[src/rtl/y_function_pkg.sv]
// Shared types and width helpers for the y = a^2 (or a^3) + floor(sqrt(b)) evaluator.
// Y_FUNCTION_CUBE_EN selects the cube variant and widens the result to 3W.
package y_function_pkg;

    typedef enum logic [1:0] {
        IDLE = 2'd0,
        MUL  = 2'd1,
        MUL2 = 2'd2,
        ADD  = 2'd3
    } y_state_e;

`ifdef Y_FUNCTION_CUBE_EN
    localparam bit CUBE_EN = 1'b1;
`else
    localparam bit CUBE_EN = 1'b0;
`endif

    // Result width: the square needs 2W bits, the cube 3W; the root always fits in the slack.
    function automatic int unsigned y_rw(input int unsigned w, input bit cube);
        return cube ? 3 * w : 2 * w;
    endfunction

    function automatic int unsigned mul_iters(input int unsigned w);
        return w;
    endfunction

    function automatic int unsigned root_iters(input int unsigned w);
        return w / 2;
    endfunction

endpackage

[src/rtl/y_function_param_isqrt.sv]
// Sequential restoring integer square root: consumes two operand bits per cycle,
// producing one root bit per cycle over W/2 cycles.
module y_isqrt_seq
    import y_function_pkg::*;
#(
    parameter int unsigned W = 8
) (
    input  logic             clk_i,
    input  logic             rst_i,
    input  logic             start_i,
    input  logic [W-1:0]     x_bi,
    output logic             busy_o,
    output logic [W/2-1:0]   y_bo
);

    localparam int unsigned HW = root_iters(W);
    localparam int unsigned CW = $clog2(HW + 1);

    logic [W-1:0]  x_q,    x_d;
    logic [HW-1:0] rem_q,  rem_d;
    logic [HW-1:0] root_q, root_d;
    logic [CW-1:0] cnt_q,  cnt_d;
    logic          busy_q, busy_d;
    logic [HW+1:0] rem_sh_c;
    logic [HW+1:0] trial_c;
    logic          fits_c;

    // Remainder never exceeds twice the partial root, so HW bits hold it between steps.
    always_comb begin
        rem_sh_c = {rem_q, x_q[W-1 -: 2]};
        trial_c  = {root_q, 2'b01};
        fits_c   = (rem_sh_c >= trial_c);
        x_d      = x_q;
        rem_d    = rem_q;
        root_d   = root_q;
        cnt_d    = cnt_q;
        busy_d   = busy_q;
        if (start_i) begin
            x_d    = x_bi;
            rem_d  = '0;
            root_d = '0;
            cnt_d  = CW'(HW);
            busy_d = 1'b1;
        end else if (busy_q) begin
            x_d    = x_q << 2;
            rem_d  = fits_c ? HW'(rem_sh_c - trial_c) : HW'(rem_sh_c);
            root_d = (root_q << 1) | HW'(fits_c);
            cnt_d  = cnt_q - CW'(1);
            if (cnt_q == CW'(1)) begin
                busy_d = 1'b0;
            end
        end
    end

    always_ff @(posedge clk_i) begin
        if (rst_i) begin
            x_q    <= '0;
            rem_q  <= '0;
            root_q <= '0;
            cnt_q  <= '0;
            busy_q <= 1'b0;
        end else begin
            x_q    <= x_d;
            rem_q  <= rem_d;
            root_q <= root_d;
            cnt_q  <= cnt_d;
            busy_q <= busy_d;
        end
    end

    assign busy_o = busy_q;
    assign y_bo   = root_q;

endmodule

[src/rtl/y_function_param.sv]
// Sequential evaluator y = a^2 + floor(sqrt(b)) with start/busy/valid handshake.
// Defining Y_FUNCTION_CUBE_EN adds the MUL2 pass, giving y = a^3 + floor(sqrt(b)).
module y_function_param
    import y_function_pkg::*;
#(
    parameter  int unsigned W  = 8,
    localparam int unsigned RW = y_rw(W, CUBE_EN)
) (
    input  logic          clk_i,
    input  logic          rst_i,
    input  logic [W-1:0]  a_bi,
    input  logic [W-1:0]  b_bi,
    input  logic          start_i,
    output logic          busy_o,
    output logic          valid_o,
    output logic [RW-1:0] y_bo
);

    localparam int unsigned HW = root_iters(W);
    localparam int unsigned CW = $clog2(mul_iters(W) + 1);

    if ((W < 2) || ((W % 2) != 0)) begin : g_bad_w
        $error("y_function_param: W must be even and at least 2");
    end

    y_state_e      state_q,  state_d;
    logic [CW-1:0] cnt_q,    cnt_d;
    logic [RW-1:0] mcand_q,  mcand_d;
    logic [W-1:0]  mplier_q, mplier_d;
    logic [RW-1:0] acc_q,    acc_d;
    logic [RW-1:0] y_q,      y_d;
    logic          busy_q,   busy_d;
    logic          valid_q,  valid_d;
`ifdef Y_FUNCTION_CUBE_EN
    logic [W-1:0]  a_q,      a_d;
`endif

    logic          start_c;
    logic          mul_last_c;
    logic [RW-1:0] acc_step_c;
    logic          root_busy;
    logic [HW-1:0] root_y;

    assign start_c    = (state_q == IDLE) && start_i;
    assign mul_last_c = (cnt_q <= CW'(1));
    assign acc_step_c = mplier_q[0] ? (acc_q + mcand_q) : acc_q;

    y_isqrt_seq #(
        .W (W)
    ) u_isqrt (
        .clk_i   (clk_i),
        .rst_i   (rst_i),
        .start_i (start_c),
        .x_bi    (b_bi),
        .busy_o  (root_busy),
        .y_bo    (root_y)
    );

    always_ff @(posedge clk_i) begin
        if (rst_i) begin
            state_q <= IDLE;
        end else begin
            state_q <= state_d;
        end
    end

    // The root finishes in W/2 cycles, so the root_busy term never stalls MUL in practice.
    always_comb begin
        state_d = state_q;
        case (state_q)
            IDLE: if (start_i) state_d = MUL;
            MUL: begin
                if (mul_last_c && !root_busy) begin
`ifdef Y_FUNCTION_CUBE_EN
                    state_d = MUL2;
`else
                    state_d = ADD;
`endif
                end
            end
`ifdef Y_FUNCTION_CUBE_EN
            MUL2: if (mul_last_c) state_d = ADD;
`endif
            ADD:     state_d = IDLE;
            default: state_d = IDLE;
        endcase
    end

    // Shift-add datapath and registered handshake outputs.
    always_comb begin
        cnt_d    = cnt_q;
        mcand_d  = mcand_q;
        mplier_d = mplier_q;
        acc_d    = acc_q;
        y_d      = y_q;
        valid_d  = 1'b0;
        busy_d   = (state_d != IDLE);
`ifdef Y_FUNCTION_CUBE_EN
        a_d      = a_q;
`endif
        case (state_q)
            IDLE: begin
                if (start_i) begin
                    mcand_d  = RW'(a_bi);
                    mplier_d = a_bi;
                    acc_d    = '0;
                    cnt_d    = CW'(mul_iters(W));
`ifdef Y_FUNCTION_CUBE_EN
                    a_d      = a_bi;
`endif
                end
            end
`ifdef Y_FUNCTION_CUBE_EN
            MUL, MUL2: begin
`else
            MUL: begin
`endif
                if (cnt_q != '0) begin
                    acc_d    = acc_step_c;
                    mcand_d  = mcand_q << 1;
                    mplier_d = mplier_q >> 1;
                    cnt_d    = cnt_q - CW'(1);
                end
`ifdef Y_FUNCTION_CUBE_EN
                // Square is complete: it becomes the multiplicand for the second pass.
                if ((state_q == MUL) && (state_d == MUL2)) begin
                    mcand_d  = acc_step_c;
                    mplier_d = a_q;
                    acc_d    = '0;
                    cnt_d    = CW'(mul_iters(W));
                end
`endif
            end
            ADD: begin
                y_d     = acc_q + RW'(root_y);
                valid_d = 1'b1;
            end
            default: ;
        endcase
    end

    always_ff @(posedge clk_i) begin
        if (rst_i) begin
            cnt_q    <= '0;
            mcand_q  <= '0;
            mplier_q <= '0;
            acc_q    <= '0;
            y_q      <= '0;
            busy_q   <= 1'b0;
            valid_q  <= 1'b0;
`ifdef Y_FUNCTION_CUBE_EN
            a_q      <= '0;
`endif
        end else begin
            cnt_q    <= cnt_d;
            mcand_q  <= mcand_d;
            mplier_q <= mplier_d;
            acc_q    <= acc_d;
            y_q      <= y_d;
            busy_q   <= busy_d;
            valid_q  <= valid_d;
`ifdef Y_FUNCTION_CUBE_EN
            a_q      <= a_d;
`endif
        end
    end

    assign busy_o  = busy_q;
    assign valid_o = valid_q;
    assign y_bo    = y_q;

endmodule

[config.mk]
export PLATFORM = ihp-sg13g2
export DESIGN_NAME = y_function_param
export DESIGN_NICKNAME = d
export VERILOG_FILES = /design/src/rtl/y_function_pkg.sv /design/src/rtl/y_function_param_isqrt.sv /design/src/rtl/y_function_param.sv
export SDC_FILE = /design/constraint.sdc
export NUM_CORES = 1
export LEC_CHECK = 0
export BUFFER_PORTS_ARGS = -buffer_cell sg13g2_buf_2
export CORE_MARGIN = 24
export CORE_UTILIZATION = 50
export DETAILED_ROUTE_END_ITERATION = 7
export HOLD_SLACK_MARGIN = 0.02
export PLACE_DENSITY = 0.69
export RECOVER_POWER = 25
export SYNTH_ARGS = -nofsm -noshare
export SYNTH_HDL_FRONTEND = slang
export SYNTH_SLANG_ARGS = --single-unit
[constraint.sdc]
create_clock -name clk_i -period 3.1 [get_ports clk_i]
set_clock_uncertainty 0.15 [all_clocks]
set_input_delay 0.31 -clock clk_i [delete_from_list [all_inputs] [get_ports clk_i]]
set_output_delay 0.31 -clock clk_i [all_outputs]
set_load 0.005 [all_outputs]
-- Yosys cells after proc, flatten, opt, wreduce, memory -nomap -nowiden
Index checks and enable logic that the tools add are counted.
Widths: inputs -> output; s select.
- eq/ne operators: 6
- muxes and demuxes: 25
- $add $sub $neg: 5
- reductions and logical operators: 11
- order comparisons: 2
- bitwise operators: 1
- operators by type and width (operator ; number):
    $mux 16 ; 5
    $pmux 16 s2 ; 2
    $mux 8 ; 4
    $add 16x16->16 ; 1
    $add 16x4->16 ; 1
    $pmux 8 s2 ; 1
    $mux 4 ; 3
    $pmux 4 s2 ; 1
    $ge 6x6->1 ; 1
    $mux 3 ; 2
    $ne 2x2->1 const B ; 3
    $reduce_bool 2->1 ; 3
    $le 4x1->1 const B ; 1
    $mux 1 ; 4
    $mux 2 ; 2
    $or 4x1->4 ; 1
    $pmux 2 s2 ; 1
    $reduce_and 4->1 ; 1
    $reduce_bool 4->1 ; 1
    $sub 4x1->4 const B ; 1
    $sub 4x4->4 ; 1
    $eq 3x1->1 const B ; 1
    $reduce_and 3->1 ; 1
    $sub 3x1->3 const B ; 1
    6 further kinds ; 7
- bits in registers: 84
- output and inout bits: 18
- input port bits: 19
- word-level logic and storage cells: 64

-- Longest topological paths before layout
Gate-level depths: netlist (run 1).
- depth in word-level cells: 5
- mapped depth: 12
- gate-level depth less buffers: 10

-- Hierarchy
From an unflattened synthesis (run 1), not the netlist that was laid out.
- cell total of the unflattened synthesis: 629
- area total of the unflattened synthesis: 9343.7 um^2
- modules (own cells, without submodules) (module ; seq. area each (um^2) ; area each (um^2) ; instances ; cells each):
    y_function_param ; 3086.3 ; 7291.6 ; 1 ; 497
    y_isqrt_seq ; 979.8 ; 2052.0 ; 1 ; 132

-- Worst setup path before layout (run 1)
OpenSTA, ideal clock, no wires.
- kind: reg-to-reg
- from: register acc_q[0]
- to: register acc_q[10]
- setup slack: 1320 ps
- stages on the path, launching flop included: 13
- arrival: 1510 ps
- library setup time: 121 ps
- cells stage by stage: dfrbpq_1 buf_16 a22oi_1 or2_2 a22oi_1 nand4_1 buf_4 a22oi_1 nor4_1 nor3_2 xnor2_1 mux2_1 a21oi_2
- word-level cells in the longest chain between the ends: 4
- RTL lines (item ; line ; text):
    start, declared ; y_function_param.sv:30 ; logic [RW-1:0] acc_q, acc_d;
    start signal, assigned ; y_function_param.sv:147 ; acc_q <= '0;
    start signal, assigned ; y_function_param.sv:158 ; acc_q <= acc_d;
    $add 16x16->16 ; y_function_param.sv:46 ; assign acc_step_c = mplier_q[0] ? (acc_q + mcand_q) : acc_q;
    $mux 16 ; y_function_param.sv:46 ;
    $mux 16 ; y_function_param.sv:118 ; if (cnt_q != '0) begin
    $pmux 16 s2 ; y_function_param.sv:101 ; case (state_q)
No other way between the ends. The select of a mux whose other input is x is not followed.
A chain may end at the register's enable or synchronous reset.

-- Worst setup path in the final report (run 1)
- from: register mcand_q[2]
- to: register acc_q[10]
- word-level cells in the longest chain between the ends: 4
- RTL lines (item ; line ; text):
    start, declared ; y_function_param.sv:28 ; logic [RW-1:0] mcand_q, mcand_d;
    start signal, assigned ; y_function_param.sv:156 ; mcand_q <= mcand_d;
    $add 16x16->16 ; y_function_param.sv:46 ;
    $mux 16 ; y_function_param.sv:46 ;
    $mux 16 ; y_function_param.sv:118 ;
    $pmux 16 s2 ; y_function_param.sv:101 ;
No other way between the ends. The select of a mux whose other input is x is not followed.

==> results of run 1 <==
power by group:
group	internal (uW)	switching, uW
sequential	1510	31.1
combinational	97.6	146
clock	402	298
total	2010	475
through the flow:
stage          power [uW]   util
5_1_grt              2580  0.581
3_5_place_dp         1790  0.547
2_1_floorplan        1740      -
4_1_cts              2500  0.583
6_report             2490  0.581
3_3_place_gp         1780  0.547
logic make-up (layout without fill, tap and decap cells):
kind of cell,Yosys count,count (layout),synth area share
AO/OA/AOI/OAI,135,135,0.144
XOR/XNOR,41,41,0.0626
buffers and inverters,81,147,0.0978
flip-flops,83,83,0.428
multiplexers,8,8,0.0153
other,1,83,0.000764
AND/OR/NAND/NOR,282,282,0.251
layout by cell type (no fill, tap or decap), types with 18 or more instances in the layout:
cell        n
buf_1      72
tiehi      83
a21oi_1    56
inv_1      30
nand3_1    18
o21ai_1    30
xnor2_1    27
a22oi_1    30
nand2_1    65
nor2_1    103
dfrbpq_1   83
nor3_1     23
routing by layer:
layer / vias to the layer above / global-route usage / wire (um)
Metal5: - / 0 / 32
Metal4: 4 / 0.000917 / 563
Metal3: 113 / 0.110 / 7680
Metal2: 1998 / 0.165 / 8360
Metal1: 2400 / - / -
worst max-delay path, cell delays in order, from the launching register on:
cell and delay, ns:
dfrbpq_1 0.22, buf_1 0.13, or2_1 0.14, and2_1 0.08
a21o_1 0.11, a221oi_1 0.27, a22oi_1 0.23, nor4_1 0.23
nor3_2 0.08, xnor2_1 0.09, mux2_1 0.19, a21oi_2 0.06
final timing paths:
| check | startpoint | endpoint | slack, ns | cells past startpoint |
|---|---|---|---|---|
| worst max-delay path | mcand_q[2] | acc_q[10] | 0.99 | 11 |
| worst min-delay path | a_bi[5] | mcand_q[5] | 0.07 | 3 |
| worst max register to register | mcand_q[2] | acc_q[10] | 0.99 | 11 |
| worst min register to register | cnt_q[2] | state_q[1] | 0.15 | 1 |
final cells by class:
class | count | area (um2)
Fill cell | 1013 | 7640
Multi-Input combinational cell | 466 | 4500
Sequential cell | 83 | 4070
Timing Repair Buffer | 100 | 864
Tie cell | 83 | 602
Clock buffer | 17 | 392
Inverter | 17 | 92.5
Clock inverter | 13 | 70.8
synth_stat cells:
master    instances
a22oi_1          30
nor2_1          103
or2_1             7
nor4_1           10
a21o_1            6
nor3_2            5
nand4_1           6
or4_1             3
xnor2_1          27
o21ai_1          30
and2_1           11
a221oi_1          9
nor3_1           23
xor2_1           14
nand3_1          18
and3_1            3
or3_1             1
buf_16            2
nand2b_1         11
nor2_2            1
and4_1            1
tiehi             1
buf_4             8
a21oi_1          56
a21oi_2           4
buf_2             5
inv_1            17
dfrbpq_1         83
nor4_2            1
or2_2             1
nand3b_1          3
buf_1            35
or3_2             1
buf_8            14
nor2b_1           8
nand2_1          65
mux2_1            8
registers in the layout (all words and copies together), names as in the netlist:
| register | cells |
|---|---|
| u_isqrt.y_bo | 4 |
| u_isqrt.x_q | 8 |
| y_bo | 16 |
| cnt_q | 4 |
| mcand_q | 16 |
| mplier_q | 8 |
| valid_o | 1 |
| u_isqrt.busy_o | 1 |
| u_isqrt.cnt_q | 3 |
| acc_q | 16 |
| u_isqrt.rem_q | 4 |
| state_q | 2 |
==> summary.md, run 1 <==
| Metric | Value |
|---|---|
| Status | finished, violations left |
| Failing checks | fanout limit |
| CP Class | reg -> reg |
| Final nets | just under 800 |
| Vias | 4515 |
| Clk buf depth | 2 |
| Cell Pwr Density | 235 mW/mm2 |
| Post-Synthesis Cell Area | 0.00950 mm2 |
| Worst Path Required | between 3 and 4 ns |
| Die Ht | about 190 um |
| Synth Warn # | 1 |
| Reg clk slew, reported paths | roughly 0.040 ns |
| Die Wd | about 190 um |
| IO Port Bufs | 36 |
| Placed insts | roughly 740 |
| Fin crit period | 2.11 ns |
| Total track usage | 0.0675 |
| Startpoint types | flop |
| Headroom to the max-slew limit | 0.845 |
| ANT nets after route | 0 |
| Post-route setup slack | just under 1 ns |
| Post-synth top area share | 0.428 |
| # setup viols final | 0 |
| Top post-synthesis cells by area | dfrbpq_1 (43%), nor2_1 (7.9%), a21oi_1 (5.3%) |
| Crit path DAT | between 2 and 2.5 ns |
| Hold Buf Count CTS | 12 |
| Placed Instance Area | 0.00996 mm2 |
| RSZ-0062 raised after global routing | no |
| Total Die Area | about 0.035 mm2 |
| Cts repair resizes | 0 |
| Final instance area | roughly 0.011 mm2 |
| Tap cells | 0 |
| Clock latency at the later pin of the worst-skew pair | approximately 0.33 ns |
| CTS buffer count | 17 |
| Final Slew Violations | 0 |
| Measured slew at the worst slew-check pin | just under 0.4 ns |
| Sequential share of the synthesized area | 0.428 |
| Number of diodes | 0 |
| GP Congestion | approximately 0.50 |
| Clock tree sinks | 83 |
| Area Overhead vs Synth | 11.4% |
| Vias/cell | between 5 and 6 |
| DR WL/cell | between 20 and 25 um |
| Rows | 35 |
| Initial DRT Pass Iterations | 4 |
| Starting Density | 0.521 |
| Max-fanout violation count | 1 |
| Final WL | ~17 mm |
| Congestion Overflow GR | 0 |
| Initial antenna violation count | 0 |
| CORE AREA | between 0.015 and 0.02 mm2 |
| WHS | approximately 0.072 ns |
| Layout cell share with drive strength beyond 1 | 0.0591 |
| Residual DRC | 0 |
| Detail Placement HPWL | about 13 mm |
| Vias in the first global route | approximately 4600 |
| Final hold viol count | 0 |
| Initial drt markers | around 330 |
| First-pass GRT wire length | between 20 and 30 mm |
| Fin crit share | 0.682 |
| Non-Filler Instances | about 780 |
| Post-synthesis cell count | about 630 |
| Min-Delay Path Class | in -> reg |
| Max Clk Rate | about 470 MHz |
| Setup WS pre-CTS | 1.04 ns |
| Leak Pwr | approximately 0.52 uW |
| H-tree depth | 4 |
| Max VDD drop | 0.00266 V |
| Unique masters post-synth | 37 |
| Area leader, netlist | dfrbpq_1 |
| Root Buffer | buf_4 |
| Avg Inst Size Synth | roughly 15 um2 |
| Ports | 37 |
| CTS tree | done |
| Setup bufs post-CTS | 0 |
| TNS Setup | 0 ns |
| Crit-path max FO | 5 |
| Largest net degree at the start of global routing | 17 |
| Yosys reg bits | between 80 and 90 |
| Max cap viols | 0 |
| Setup crit end kind | flop |
Power figures use the tool's default switching activity.
==> inputs of run 2 (changes only) <==
--- a/config.mk
+++ b/config.mk
@@ -5,12 +5,13 @@
 export SDC_FILE = /design/constraint.sdc
 export NUM_CORES = 1
 export LEC_CHECK = 0
+export ABC_AREA = 1
 export BUFFER_PORTS_ARGS = -buffer_cell sg13g2_buf_2
 export CORE_MARGIN = 24
 export CORE_UTILIZATION = 50
 export DETAILED_ROUTE_END_ITERATION = 7
 export HOLD_SLACK_MARGIN = 0.02
-export PLACE_DENSITY = 0.69
+export PLACE_DENSITY = 0.7
 export RECOVER_POWER = 25
 export SYNTH_ARGS = -nofsm -noshare
 export SYNTH_HDL_FRONTEND = slang
==> constraint.sdc (replaced) <==
create_clock -name clk_i -period 2.1 [get_ports clk_i]
set_clock_uncertainty 0.15 [all_clocks]
set_input_delay 0.21 -clock clk_i [delete_from_list [all_inputs] [get_ports clk_i]]
set_output_delay 0.21 -clock clk_i [all_outputs]
set_load 0.005 [all_outputs]
==> summary.md, run 2 <==
| Metric | Value |
|---|---|
| Synth Flop Type | dfrbpq_1 |
| DR WL/cell | 19.5 um (-8.8%) |
| Unique masters post-synth | 27 (-27%) |
| Clock tree sinks | 83 (unchanged) |
| Setup WS pre-CTS | 0.0371 ns (-1.01 ns) |
| Initial drt markers | 199 (-39%) |
| Max VDD drop | 0.00677 V (+150%) |
| Final Slew Violations | 0 (unchanged) |
| Layout cell share with drive strength beyond 1 | 0.0892 (+0.0302) |
| Rows | 33 (-5.7%) |
| Fin crit period | 2.05 ns (-0.0607 ns) |
| Die Wd | 176 um (-5.4%) |
| RSZ-0062 raised after global routing | yes |
| IO Port Bufs | 36 (unchanged) |
| Top post-synthesis cells by area | dfrbpq_1 (50%), a21oi_1 (9.1%), nand2_1 (8.1%) |
| Max cap viols | 0 (unchanged) |
| Initial DRT Pass Iterations | 5 (+1) |
| Reg area | 0.00407 mm2 (about the same) |
| Avg Inst Size Synth | 14.7 um2 (-2.2%) |
| Synth Warn # | 1 (unchanged) |
| Initial antenna violation count | 0 (unchanged) |
| Crit path to | y_bo[15] |
| CTS buffer count | 17 (unchanged) |
| Largest net degree at the start of global routing | 17 (unchanged) |
| # setup viols final | 0 (unchanged) |
| Post-Synthesis Cell Area | 0.00817 mm2 (-14%) |
| Final hold viol count | 0 (unchanged) |
| Most numerous cell in the Yosys netlist | nand2_1 |
| Post-synth top area share | 0.498 (+0.0696) |
| Setup crit end kind | flop |
| Yosys reg bits | 83 (unchanged) |
| Vias in the first global route | 3960 (-14%) |
| Launch point of the worst reg-to-reg path | acc_q[1] |
| Total Die Area | 0.0309 mm2 (-10%) |
| Final nets | 759 (-3.6%) |
| Clk buf depth | 2 (unchanged) |
| Total track usage | 0.0655 (-0.00194) |
| Congestion Overflow GR | 0 (unchanged) |
| Post-Route Utilization | 0.633 (+0.0525) |
| Headroom to the max-slew limit | 0.840 (-0.00464) |
| Sequential share of the synthesized area | 0.498 (+0.0696) |
| GP Congestion | 0.494 (-1.0%) |
| Worst Path Required | 2.17 ns (-0.98 ns) |
| Leak Pwr | 0.406 uW (-22%) |
| CP Class | reg -> reg |
| Min-Delay Path Class | reg -> reg |
| Starting Density | 0.513 (-0.00825) |
| Max-fanout violation count | 1 (unchanged) |
| Area of the multi-input gates | 0.00362 mm2 (-20%) |
| Detail Placement HPWL | 11.2 mm (-12%) |
| Most frequent cells in the layout | tiehi (83), a21oi_1 (82), dfrbpq_1 (81) |
| Most common cell after layout, fill and taps aside | tiehi |
| H-tree depth | 4 (unchanged) |
| CTS tree | done |
| Root Buffer | buf_4 |
| Startpoint types | flop |
| CP startpoint | acc_q[1] |
| Worst Reg-to-Reg Cells | 20 (+9) |
| Reg clk slew, reported paths | 0.04 ns (about the same) |
| Crit path DAT | 2.12 ns (-0.05 ns) |
| R2R Setup Slk | 0.05 ns (-0.94 ns) |
| Vias/cell | 5.53 (-4.6%) |
| Most frequent cells after synthesis | nand2_1 (91), dfrbpq_1 (83), a21oi_1 (82) |
| Residual DRC | 0 (unchanged) |
| Cell Pwr Density | 366 mW/mm2 (+56%) |
| First-pass GRT wire length | 23.7 mm (-14%) |
| Fin crit share | 0.978 (+0.296) |
| Post-synthesis cell count | 555 (-12%) |
| Measured slew at the worst slew-check pin | 0.400 ns (+0.0116 ns) |
| ANT nets after route | 0 (unchanged) |
| Post-route setup slack | 0.0457 ns (-0.939 ns) |
| Number of diodes | 0 (unchanged) |
| Crit-path max FO | 2 (-3) |
| CORE AREA | 0.0159 mm2 (-13%) |
| Ports | 37 (unchanged) |
| Worst r2r dst | y_bo[15] |
| Tap cells | 0 (unchanged) |
| Fill cells | 870 (-14%) |
| Area leader, netlist | dfrbpq_1 |
| Status | finished, violations left |
| Clock latency at the later pin of the worst-skew pair | 0.34 ns (about the same) |
| Vias | 4154 (-8.0%) |
| Max Clk Rate | 487 MHz (+3.0%) |
| Area Overhead vs Synth | 23.4% |
| Die Ht | 176 um (-5.4%) |
| Final WL | 14.6 mm (-12%) |
| Failing checks | fanout limit |
==> run 2: cell types whose count changed in the layout (fill, tap and decap cells not counted), sizes merged, moves of 9 or more <==
cell | before | now
inv | 30 | 71
o21ai | 30 | 44
nand2 | 65 | 99
nor2 | 104 | 49
xnor2 | 27 | 18
nor4 | 11 | 2
a22oi | 30 | 14
nor3 | 28 | 5
and2 | 11 | 2
a21oi | 60 | 83
==> run 2: logic make-up after synthesis <==
| logic type | synth area share |
|---|---|
| xor gates and xnor gates | 0.0497 |
| and+or+nand+nor | 0.210 |
| buffers and inverters | 0.0639 |
| AOI/OAI and AO/OA | 0.178 |
| DFF | 0.498 |
| other | 0.000888 |
==> run 2: what timing repair did <==
item,in CTS,in global routing
setup endpoints to repair,0,5
endpoints found under the hold margin,27,0
resized for setup,0,14
setup buffers,0,11
hold buffers,20,0
==> run 2: per-layer routing <==
layer	global-route usage	wire [um]
Metal2	0.168	7790
Metal3	0.101	6160
Metal4	0.00116	667
Metal5	0	9
==> run 2: through the flow <==
step	setup TNS (ns)	cells	total power (uW)	area, um2	hold slack, ns
floorplan	0	637	2550	8770	0.102
global placement	0	690	2650	9200	0.126
detailed placement	0	690	2660	9200	0.132
CTS	0	740	3710	9990	0.150
global route	-0.408	751	3830	10100	0.163
finish	0	751	3690	10100	0.141
==> run 2: worst max-delay path, cell delays in order, from the launching register on <==
cell and delay (ns):
dfrbpq_2 0.19, xor2_1 0.13, inv_1 0.05, o21ai_1 0.11
nand2_1 0.07, o21ai_1 0.07, nand2_2 0.06, o21ai_1 0.08
nand2_2 0.10, nor2_2 0.10, nand2_2 0.07, nor2_2 0.08
nand2_2 0.07, nor2_2 0.08, nand2_2 0.07, nor2_2 0.09
nand2_2 0.07, nor2_2 0.09, nand2_2 0.06, xor2_1 0.10
a21oi_2 0.06
==> run 2: cell type report <==
type,count,share of cell area
inverters,58,0.0313
tie cells,83,0.0597
multi-input cells,387,0.358
clock buffers,17,0.0388
clock inverters,13,0.00701
repair buffers,110,0.101
flip-flops and latches,83,0.403
==> run 2: how the worst min path moves through the flow <==
stage	cells past startpoint	from	slack [ns]	to
floorplan	1	cnt_q[1]	0.10	state_q[1]
global placement	1	cnt_q[1]	0.13	state_q[1]
detailed placement	1	cnt_q[2]	0.13	cnt_q[2]
CTS	1	cnt_q[2]	0.15	cnt_q[2]
global route	1	cnt_q[1]	0.16	state_q[1]
finish	1	cnt_q[1]	0.14	state_q[1]
==> run 2: power breakdown <==
group          internal [uW]  switching, uW
combinational            134            226
sequential              2260           43.0
clock                    593            430
total                   2990            699
==> inputs of run 3 (changes only) <==
--- a/config.mk
+++ b/config.mk
@@ -6,13 +6,13 @@
 export NUM_CORES = 1
 export LEC_CHECK = 0
 export ABC_AREA = 1
-export BUFFER_PORTS_ARGS = -buffer_cell sg13g2_buf_2
 export CORE_MARGIN = 24
 export CORE_UTILIZATION = 50
 export DETAILED_ROUTE_END_ITERATION = 7
+export DONT_BUFFER_PORTS = 1
 export HOLD_SLACK_MARGIN = 0.02
-export PLACE_DENSITY = 0.7
-export RECOVER_POWER = 25
+export PLACE_DENSITY = 0.68
+export RECOVER_POWER = 100
 export SYNTH_ARGS = -nofsm -noshare
 export SYNTH_HDL_FRONTEND = slang
 export SYNTH_SLANG_ARGS = --single-unit
==> summary.md, run 3 (synthesis results as in run 2) <==
| Metric | Value |
|---|---|
| Status | finished, violations left |
| Failing checks | fanout limit |
| Clk buf depth | 2 (unchanged) |
| Number of diodes | 0 (unchanged) |
| Most frequent cells in the layout | tiehi (83), a21oi_1 (82), dfrbpq_1 (81) |
| Vias/cell | 5.49 (-0.73%) |
| Final Slew Violations | 0 (unchanged) |
| DR WL/cell | 20.2 um (+3.7%) |
| Clk pwr share | 0.278 (about the same) |
| Fin crit share | 0.975 (-0.00293) |
| Ports | 37 (unchanged) |
| CP Class | reg -> reg |
| CTS buffer count | 17 (unchanged) |
| RSZ-0062 raised after global routing | yes |
| Final nets | 733 (-3.4%) |
| Launch point of the worst reg-to-reg path | u_isqrt.y_bo[1] |
| Worst Reg-to-Reg Cells | 20 (unchanged) |
| Fin crit period | 2.05 ns (-0.00616 ns) |
| Logic pwr share | 0.093 (-0.005) |
| Metal4 wire len | 453 um (-32%) |
| Non-Filler Instances | 725 (-3.5%) |
| Total Die Area | 0.0309 mm2 (unchanged) |
| Max Clk Rate | 488 MHz (+0.30%) |
| Die Ht | 176 um (unchanged) |
| # setup viols final | 0 (unchanged) |
| Post-Route Utilization | 0.619 (-0.0145) |
| Cell Pwr Density | 372 mW/mm2 (+1.7%) |
| Measured slew at the worst slew-check pin | 0.346 ns (-0.0539 ns) |
| Congestion Overflow GR | 0 (unchanged) |
| Worst Path Required | 2.17 ns (about the same) |
| Initial DRT Pass Iterations | 4 (-1) |
| CP startpoint | u_isqrt.y_bo[1] |
| Area Overhead vs Synth | 20.6% |
| Total track usage | 0.0656 (about the same) |
| Rows | 33 (unchanged) |
| Reg clk slew, reported paths | 0.04 ns (about the same) |
| Layout cell share with drive strength beyond 1 | 0.0676 (-0.0216) |
| Tap cells | 0 (unchanged) |
| Residual DRC | 0 (unchanged) |
| Final WL | 14.6 mm (about the same) |
| Max-fanout violation count | 1 (unchanged) |
| Fill cells | 859 (-1.3%) |
| Net Sw Frac | 0.188 (-0.00152) |
| Min-Delay Path Class | reg -> reg |
| Sequential Power Share | 0.629 (+0.004) |
| Most common cell after layout, fill and taps aside | tiehi |
| Initial drt markers | 183 (-8.0%) |
| Final hold viol count | 0 (unchanged) |
| Crit path to | y_bo[15] |
| CORE AREA | 0.0159 mm2 (unchanged) |
| IO Port Bufs | 0 (-100%) |
| Max VDD drop | 0.00365 V (-46%) |
| Vias | 3981 (-4.2%) |
| Post-route setup slack | 0.0519 ns (+0.00616 ns) |
| Vias in the first global route | 3879 (-2.0%) |
| Startpoint types | flop |
| Leak Pwr | 0.421 uW (+3.9%) |
| Setup crit end kind | flop |
| Initial antenna violation count | 0 (unchanged) |
| Metal3 Wirelength | 6.26 mm (+1.7%) |
| ANT nets after route | 0 (unchanged) |
| GP Congestion | 0.490 (-0.85%) |
| TNS Setup | 0 ns (unchanged) |
| H-tree depth | 4 (unchanged) |
| Clock tree sinks | 83 (unchanged) |
| Detail Placement HPWL | 10.7 mm (-3.7%) |
| First-pass GRT wire length | 23.7 mm (about the same) |
| Largest net degree at the start of global routing | 44 (+27) |
| Worst r2r dst | y_bo[15] |
| Crit path DAT | 2.12 ns (about the same) |
| Metal2 Wirelength | 7.91 mm (+1.6%) |
| Placed insts | 648 (-6.1%) |
| Internal cell power | 2980 uW (-0.42%) |
| Starting Density | 0.513 (unchanged) |
| Setup WS pre-CTS | 0.0142 ns (-0.0228 ns) |
| Clock latency at the later pin of the worst-skew pair | 0.34 ns (about the same) |
| Max cap viols | 0 (unchanged) |
| R2R Setup Slk | 0.05 ns (about the same) |
| Headroom to the max-slew limit | 0.862 (+0.0215) |
| P_sw | 690 uW (-1.4%) |
| Die Wd | 176 um (unchanged) |
| Crit-path max FO | 2 (unchanged) |
| Root Buffer | buf_4 |
| CTS tree | done |
| DR top layer | Metal4 |
[run 3: cell count changes in the layout (fill, tap and decap cells not counted)]
cell	change
dlygate4sd3_1	-2
buf_1	-4
buf_4	+1
nand2_2	+2
nand2_1	-2
buf_2	-21
[run 3: power groups by stage]
stage | logic [uW] | clock network (uW) | registers (uW)
finish | 342 | 1020 | 2310
global route | 391 | 1110 | 2320
CTS | 334 | 1040 | 2310
detailed placement | 303 | 0 | 2330
global placement | 293 | 0 | 2330
floorplan | 235 | 0 | 2310
[run 3: area by class of cell]
type	count	area [um2]	area share
Clock buffer	17	392	0.0398
Clock inverter	13	70.8	0.00718
Inverter	58	316	0.0320
Multi-Input combinational cell	387	3620	0.368
Sequential cell	83	4070	0.413
Tie cell	83	602	0.0611
Timing Repair Buffer	84	784	0.0795
[run 3: worst min path at each step]
stage	cells past startpoint	to	slack (ns)	startpoint
2_1_floorplan	1	state_q[1]	0.10	cnt_q[1]
3_3_place_gp	1	state_q[1]	0.12	cnt_q[1]
3_5_place_dp	1	u_isqrt.cnt_q[2]	0.13	rst_i
4_1_cts	1	cnt_q[2]	0.15	cnt_q[2]
5_1_grt	1	cnt_q[2]	0.16	cnt_q[2]
6_report	1	cnt_q[2]	0.14	cnt_q[2]
[run 3: through the flow]
step                total power (uW)  hold WS (ns)  area (um2)
CTS                             3680         0.146        9590
global route                    3810         0.162        9860
floorplan                       2550         0.102        8770
detailed placement              2630         0.135        8840
finish                          3670         0.140        9860
global placement                2620         0.123        8840
[run 3: metal layers]
| metal | vias to the layer above | track usage |
|---|---|---|
| Metal1 | 2158 | - |
| Metal2 | 1738 | 0.170 |
| Metal3 | 85 | 0.101 |
| Metal4 | 0 | 0 |
| Metal5 | - | 0 |
[run 3: what timing repair did]
action,4_1_cts,5_1_grt
endpoints found under the setup margin,0,7
hold buffers,18,0
setup buffers,0,22
endpoints found under the hold margin,60,0
resized for setup,0,16
[run 3: critical path, stage by stage, from the launching register on]
cell and delay [ns]:
dfrbpq_1 0.19, xor2_1 0.12, inv_1 0.05, o21ai_1 0.13
nand2_1 0.07, o21ai_1 0.08, nand2_2 0.07, o21ai_1 0.07
nand2_2 0.10, nor2_2 0.09, nand2_2 0.06, nor2_2 0.08
nand2_2 0.07, nor2_2 0.08, nand2_2 0.07, nor2_2 0.09
nand2_2 0.07, nor2_2 0.09, nand2_2 0.06, xor2_1 0.11
a21oi_2 0.06
